===== src/rtl/boreal_feature_normalizer.sv =====
// Serial 8-channel EMA offset removal + Q8.8 gain, one channel per cycle, atomic 128-bit output.
// Build option: define BOREAL_NORM_SAT_EN to saturate results instead of wrapping to 16 bits.
module boreal_feature_normalizer #(
    parameter int ALPHA_SHIFT = 6
) (
    input  logic         clk,
    input  logic         rst,
    input  logic         in_valid,
    output logic         in_ready,
    input  logic [127:0] samples,
    input  logic         freeze,
    output logic [127:0] features,
    output logic         out_valid,
    input  logic [4:0]   host_addr,
    input  logic [15:0]  host_din,
    input  logic         host_we
);

    typedef enum logic [1:0] {S_IDLE, S_RUN, S_DONE} state_t;

    state_t              r_state;
    state_t              w_state_nxt;
    logic [2:0]          r_idx;
    logic [127:0]        r_samples;
    logic                r_freeze;
    logic [127:0]        r_shadow;
    logic [127:0]        r_features;
    logic                r_seeded;
    logic signed [15:0]  r_gain [8];
    logic signed [23:0]  r_mean [8];

    logic signed [15:0]  w_x;
    logic signed [23:0]  w_mean;
    logic signed [23:0]  w_x_q;
    logic signed [15:0]  w_m;
    logic signed [16:0]  w_d;
    logic signed [32:0]  w_p;
    logic signed [24:0]  w_r;
    logic signed [15:0]  w_y;
    logic signed [24:0]  w_e;
    logic signed [24:0]  w_mean_sum;
    logic [127:0]        w_shadow_nxt;

    always_comb begin
        w_state_nxt = r_state;
        case (r_state)
            S_IDLE:  if (in_valid) w_state_nxt = S_RUN;
            S_RUN:   if (r_idx == 3'd7) w_state_nxt = S_DONE;
            S_DONE:  w_state_nxt = S_IDLE;
            default: w_state_nxt = S_IDLE;
        endcase
    end

    assign in_ready  = (r_state == S_IDLE);
    assign out_valid = (r_state == S_DONE);
    assign features  = r_features;

    // Datapath for the channel selected by r_idx; always uses pre-write gain/mean.
    assign w_x        = r_samples[{r_idx, 4'h0} +: 16];
    assign w_mean     = r_mean[r_idx];
    assign w_x_q      = {w_x, 8'h00};
    assign w_m        = w_mean[23:8];
    assign w_d        = 17'(w_x) - 17'(w_m);
    assign w_p        = 33'(w_d) * 33'(r_gain[r_idx]);
    assign w_r        = 25'(w_p >>> 8);
    assign w_e        = 25'(w_x_q) - 25'(w_mean);
    assign w_mean_sum = 25'(w_mean) + (w_e >>> ALPHA_SHIFT);

    always_comb begin
        w_y = '0;
        if (r_seeded) begin
`ifdef BOREAL_NORM_SAT_EN
            if (w_r > 25'sd32767)
                w_y = 16'sh7fff;
            else if (w_r < -25'sd32768)
                w_y = 16'sh8000;
            else
                w_y = 16'(w_r);
`else
            w_y = 16'(w_r);
`endif
        end
    end

    always_comb begin
        w_shadow_nxt = r_shadow;
        w_shadow_nxt[{r_idx, 4'h0} +: 16] = w_y;
    end

    always_ff @(posedge clk) begin
        if (rst) begin
            r_state    <= S_IDLE;
            r_idx      <= '0;
            r_samples  <= '0;
            r_freeze   <= 1'b0;
            r_shadow   <= '0;
            r_features <= '0;
            r_seeded   <= 1'b0;
            for (int i = 0; i < 8; i++) begin
                r_gain[i] <= 16'sh0100;
                r_mean[i] <= '0;
            end
        end else begin
            r_state <= w_state_nxt;
            if (r_state == S_IDLE && in_valid) begin
                r_samples <= samples;
                r_freeze  <= freeze;
                r_idx     <= '0;
            end
            if (r_state == S_RUN) begin
                r_idx    <= r_idx + 3'd1;
                r_shadow <= w_shadow_nxt;
                // Last channel goes straight into the output so the whole vector lands together.
                if (r_idx == 3'd7)
                    r_features <= w_shadow_nxt;
                if (!r_seeded)
                    r_mean[r_idx] <= w_x_q;
                else if (!r_freeze)
                    r_mean[r_idx] <= 24'(w_mean_sum);
            end
            if (r_state == S_DONE)
                r_seeded <= 1'b1;
            // Placed last so a host write beats the same-cycle EMA update.
            if (host_we && !host_addr[4]) begin
                if (!host_addr[3]) begin
                    r_gain[host_addr[2:0]] <= host_din;
                end else begin
                    r_mean[host_addr[2:0]] <= {host_din, 8'h00};
                    r_seeded               <= 1'b1;
                end
            end
        end
    end

endmodule

===== config.mk =====
export PLATFORM = asap7
export DESIGN_NAME = boreal_feature_normalizer
export DESIGN_NICKNAME = d
export VERILOG_FILES = /design/src/rtl/boreal_feature_normalizer.sv
export SDC_FILE = /design/constraint.sdc
export NUM_CORES = 2
export LEC_CHECK = 0
export ABC_AREA = 1
export BUFFER_PORTS_ARGS = -buffer_cell BUFx2_ASAP7_75t_R
export CAP_MARGIN = 25
export CORE_UTILIZATION = 50
export CORNER = TC
export CTS_BUF_LIST = BUFx4_ASAP7_75t_R BUFx8_ASAP7_75t_R
export CTS_CLUSTER_DIAMETER = 25
export CTS_CLUSTER_SIZE = 30
export DETAILED_ROUTE_END_ITERATION = 10
export PLACE_DENSITY = 0.79
export SLEW_MARGIN = 20
export SYNTH_ARGS = -nofsm -noshare
export SYNTH_HDL_FRONTEND = slang
export SYNTH_SLANG_ARGS = --single-unit

===== constraint.sdc =====
# times in ps, capacitances in fF
create_clock -name clk -period 4050 [get_ports clk]
set_clock_uncertainty 15 [all_clocks]
set_input_delay 810 -clock clk [delete_from_list [all_inputs] [get_ports clk]]
set_output_delay 810 -clock clk [all_outputs]
set_load 5 [all_outputs]

### Word-level counts from Yosys, hierarchy flattened

Memory sizes are Yosys's and may differ from the RTL's. A register that Yosys moved wholly into a read port is not among the register bits.
Index checks and enable logic that the tools add are counted.

| word-level totals | value |
|---|---|
| flip-flop bits (word level) | 391 |
| latch bits | 0 |
| bits in writable memories | 320 |
| bits in read-only memories | 0 |
| output and inout bits | 130 |
| word-level logic and storage cells | 77 |
| memories kept | 2 |

Memories:

| name | words | bits a word | rd ports | clocked after memory_dff | wr ports | line | RTL |
|---|---|---|---|---|---|---|---|
| r_mean | 8 | 24 | 1 | 1 | 8 | 30 | `logic signed [23:0] r_mean [8];` |
| r_gain | 8 | 16 | 1 | 1 | 8 | 29 | `logic signed [15:0] r_gain [8];` |

| cells by class | value |
|---|---|
| add/sub/neg operators | 5 |
| multiply operators | 1 |
| div/mod/pow operators | 0 |
| magnitude comparators | 0 |
| equality and inequality tests | 5 |
| shifts and indexed selects | 3 |
| mux-type cells | 43 |
| bitwise operators | 1 |
| reductions and logical operators | 10 |

Operators with widths:

| operator | count |
|---|---|
| bitwise mux 128 bit | 1 |
| variable shift 16 x 9 -> 128 bit, first input constant | 1 |
| indexed part select 128 x 8 -> 16 bit | 1 |
| indexed part select 16 x 9 -> 128 bit | 1 |
| two-way mux 24 bit | 3 |
| OR reduction 24 bit | 2 |
| two-way mux 16 bit | 2 |
| two-way mux 3 bit | 9 |
| two-way mux 1 bit | 25 |
| subtractor 24 x 24 -> 25 bit | 1 |
| adder 24 x 19 -> 24 bit | 1 |
| multiplier 17 x 16 -> 24 bit | 1 |
| subtractor 16 x 16 -> 17 bit | 1 |
| OR reduction 16 bit | 1 |
| negation 7 -> 9 bit | 1 |
| two-way mux 2 bit | 2 |
| != test 2 bit, second input constant | 2 |
| case mux 2 bit (2 select lines) | 1 |
| AND reduction 2 bit | 2 |
| adder 3 x 1 -> 3 bit, second input constant | 1 |
| equality test 3 bit, second input constant | 1 |
| equality test 2 x 1 -> 1 bit, second input constant | 1 |
| equality test 2 bit, second input constant | 1 |
| logical AND 1 bit | 2 |
| 4 further kinds | 4 |

### Longest topological paths before layout

| depth | value |
|---|---|
| depth after elaboration | 8 |
| gate-level depth with buffers | 49 |
| mapped depth without buffers | 47 |

### Worst setup path after synthesis

No wires, ideal clock.

| timing | value |
|---|---|
| path type | register to register |
| start point | register r_idx[1] |
| end point | register r_features[111], in the netlist features[111] |
| setup time | 21.1 ps |
| arrival | 1331.7 ps |
| setup slack | 2682.2 ps |
| cell stages (with the launch flop) | 46 |
| path buffers | 3 |
| path through | DFFHQNx1 > BUFx6f > NOR2x1 > BUFx3 > INVx2 > OAI22x1 > OAI21x1 > NAND2x2 > NOR2x1 > FAx1 > INVx1 > OAI21x1 > AO21x1 > OR2x2 > AND2x2 > BUFx2 > NOR2x1 > FAx1 > [... 10 more ...] > AOI21x1 > AO21x1 > AO221x1 > AO21x1 > AO21x1 > AO21x1 > AO21x1 > AND3x1 > OAI21x1 > AOI22x1 > XNOR2x2 > INVx1 > OAI21x1 > NAND2x1 > OAI21x1 > OAI21x1 > NAND2x1 > AOI21x1 |

| between the ends | value |
|---|---|
| longest elaborated chain between the ends | 6 |

RTL lines:

| item | line | RTL |
|---|---|---|
| start, declared | 23 | `logic [2:0] r_idx;` |
| start signal, assigned | 111 | `r_idx <= r_idx + 3'd1;` |
| indexed part select 128 x 8 -> 16 bit | 59 | `assign w_x = r_samples[{r_idx, 4'h0} +: 16];` |
| subtractor 16 x 16 -> 17 bit | 63 | `assign w_d = 17'(w_x) - 17'(w_m);` |
| multiplier 17 x 16 -> 24 bit | 64 | `assign w_p = 33'(w_d) * 33'(r_gain[r_idx]);` |
| two-way mux 16 bit | 71 | `if (r_seeded) begin` |
| indexed part select 16 x 9 -> 128 bit | 87 | `w_shadow_nxt[{r_idx, 4'h0} +: 16] = w_y;` |
| bitwise mux 128 bit | 87 |  |
| end signal, assigned | 115 | `r_features <= w_shadow_nxt;` |
| end, declared | 27 | `logic [127:0] r_features;` |

Several ways; a longest one is shown, not always the timed one.
A chain may end at the register's enable or synchronous reset.

==> run metrics <==
run status=finished, violations left; failing checks=max-slew violations; root buf cell=BUFx8; XOR/XNOR Fraction of Synth Area=around 3.6%; die area=approximately 1400 sq um; Chip Width=about 37 um; compound-cell area share of the yosys netlist=33.3%; largest net degree at the start of global routing=187; CTS Buffer Depth=3; Final Net Count=5,595; Synth Area per Inst=between 0.1 and 0.15 sq um; FF+latch area=approximately 200 sq um; cell taking the most area after synthesis=DFFHQNx1; worst reg-to-reg path cell count=44; clk slew on worst S/H paths=between 30 and 40 ps; final worst-path cycle share=43.7%; final hold vios=0; num rows=131; Seq/Total Area, Yosys=32.4%; peak supply drop=2.22 mV; hold depth=1; CP peak stage delay=139 ps; drt drc=0; clock latency on the worst-skew pair=106 ps; Clock Power Share=9.8%; P_sw=0.000465 W; Yosys warnings=1; Worst EP required=roughly 4000 ps; Antenna Cells=0; share of flip-flops with an asynchronous set or reset=0%; CTS resizes=0; vias in the first global route=41,227; CP dominant cell by count=FAx1; total track usage=roughly an eighth; worst hold-check path type=register to register; Port Buffers=~280; core area=1250 sq um; combinational family with the most area after synthesis=compound AO/OA/AOI/OAI gates; Max Clk Rate=between 500 and 600 MHz; Cells after Synth=roughly 5,300; fillers=6,237; drt total wl=15.1 mm; drt pass-1 iters=4; HPWL Detailed=10.5 mm; H-tree Lvls=1; fraction of layout cells with a size suffix above 1=20.9%; initial core utilization=50.2%; Cell Area, Synth=629 sq um; first-pass GRT wire length=roughly 23 mm; Arrival @ worst endpoint=1840 ps; via-per-instance ratio=just over 8; Routed Antenna Nets=0; max-slew violations=27; wire per inst=between 2 and 3 um; area share of the largest cell type after synthesis=32.4%; Comb pwr share=67.9%; Tmin final=1769 ps; Synth Flop Type=DFFHQNx1; top-count cell post-synth=INVx1; placer congestion estimate=0.602; CP max FO=58; share of power burned in registers=22.3%; synthesized flop and latch total=699; Crit. End Element=register; Slew @ Worst Pin=328 ps; Setup CP Type=register to register; Multi-input gate area=354 sq um; hold buffer count at cts=0; adder-cell area share of the yosys netlist=6.07%; slowest CP cell=DFFHQNx3; Pleak=~570 nW; top cells by area, synth=DFFHQNx1, AO21x1, AOI21x1, INVx1, FAx1; post-synth cell types=40; Switching Share=47.6%; initial drt markers=1,289; P_int=0.000510 W; post-CTS setup buffers=0; # IOs=284; final setup vio count=0; vias after detailed routing=46,101; total congestion overflow=0; CTS tree=done; Hold Slack=36.9 ps; syn nets=5,611; Fin Setup TNS=0 ps; Die Height=37.5 um; simple-gate area share of the yosys netlist=13.3%; Max-Cap Viols=0; area grow syn2layout=2.68%; Num CTS Buffers=27; top post-synthesis cells by count=INVx1, AO21x1, DFFHQNx1; Rel. slew slack=-2.64%; clock sink total=699; PwrDens=1510 nW/um^2; RSZ-0062 raised after global routing=false; Worst Setup Start Kind=register
routing by layer:
| metal | share of wire, % | track usage [%] | routed length [um] |
|---|---|---|---|
| M2 | 34 | 30.2 | 5070 |
| M3 | 49 | 25.8 | 7330 |
| M4 | 15 | 3.41 | 2310 |
| M5 | 2.4 | 1.77 | 359 |
| M6 | 0.066 | 0 | 10 |
| M7 | 0 | 0 | 0 |
power by group through the flow:
| stage | clock network, W | registers, W | logic, W |
|---|---|---|---|
| 6_report | 0.0000956 | 0.000218 | 0.000662 |
| 5_1_grt | 0.0000999 | 0.000218 | 0.000691 |
| 4_1_cts | 0.0000950 | 0.000218 | 0.000660 |
| 3_5_place_dp | 0 | 0.000227 | 0.000658 |
| 3_3_place_gp | 0 | 0.000227 | 0.000652 |
| 2_1_floorplan | 0 | 0.000225 | 0.000593 |
registers in the layout, summed over array words and instances (netlist names), named ones only:
signal / cells
r_gain: 128
r_shadow: 113
features: 128
r_freeze: 1
r_samples: 128
r_mean: 192
r_seeded: 1
r_state: 2
r_idx: 3
area by class of cell:
type | instances | share of cell area [%]
Multi-Input combinational cell | 3234 | 54.8
Inverter | 979 | 6.71
Timing Repair Buffer | 317 | 4.23
Tap cell | 328 | 1.48
Clock buffer | 47 | 1.05
Clock inverter | 3 | 0.124
Sequential cell | 699 | 31.6
cell usage in the layout, fill, tap and decap left out, types with 6 or more instances in the layout:
cell and n:
AND2x2 235, AND3x1 44, AO21x1 746, AO221x1 65
AO22x1 34, AO32x1 210, AOI21x1 373, AOI22x1 65
BUFx16f 6, BUFx2 282, BUFx3 13, BUFx4 20
BUFx6f 9, BUFx8 27, DFFHQNx1 696, FAx1 183
INVx1 963, INVx2 8, MAJx2 6, NAND2x1 209
NAND3x1 12, NOR2x1 391, NOR2x2 10, NOR3x1 6
OA211x2 38, OA21x2 272, OAI21x1 159, OR2x2 6
OR3x1 11, XNOR2x2 21, XOR2x2 122
logic make-up after synthesis:
logic type,after synthesis
adders and majority gates,189
AOI/OAI and AO/OA,1972
xor gates and xnor gates,143
and+or+nand+nor,930
buffers and inverters,1341
DFF,699
per-stage QoR:
| step | instance area (sq um) | util (%) | worst slack (ps) | std cells | total power (W) |
|---|---|---|---|---|---|
| floorplan | 629 | - | 2682 | 5274 | 0.000819 |
| global placement | 634 | 50.6 | 2339 | 5543 | 0.000878 |
| detailed placement | 635 | 50.7 | 2316 | 5547 | 0.000885 |
| CTS | 642 | 51.3 | 2310 | 5597 | 0.000973 |
| global route | 645 | 51.5 | 2210 | 5607 | 0.00101 |
| finish | 645 | 51.5 | 2281 | 5607 | 0.000975 |
path summary, 6_finish.rpt:
check,startpoint,end,slack [ps]
worst min register to register,r_gain[1][8]$_SDFFCE_PN1P_,r_gain[1][8]$_SDFFCE_PN1P_,37
worst max-delay path,register,r_shadow[79]$_SDFFE_PP0P_,2281
worst max register to register,register,r_shadow[79]$_SDFFE_PP0P_,2281
worst min-delay path,r_gain[1][8]$_SDFFCE_PN1P_,r_gain[1][8]$_SDFFCE_PN1P_,37
worst max-delay path, delay by kind of cell (launching register included):
kind	cells	cell delay (ps)
buffers and inverters	9	382
XOR/XNOR	1	42
flip-flops	1	139
AND/OR/NAND/NOR	11	302
AO/OA/AOI/OAI	16	385
adder cells (fa/ha/maj)	7	429
(Power assumes the default switching activity.)
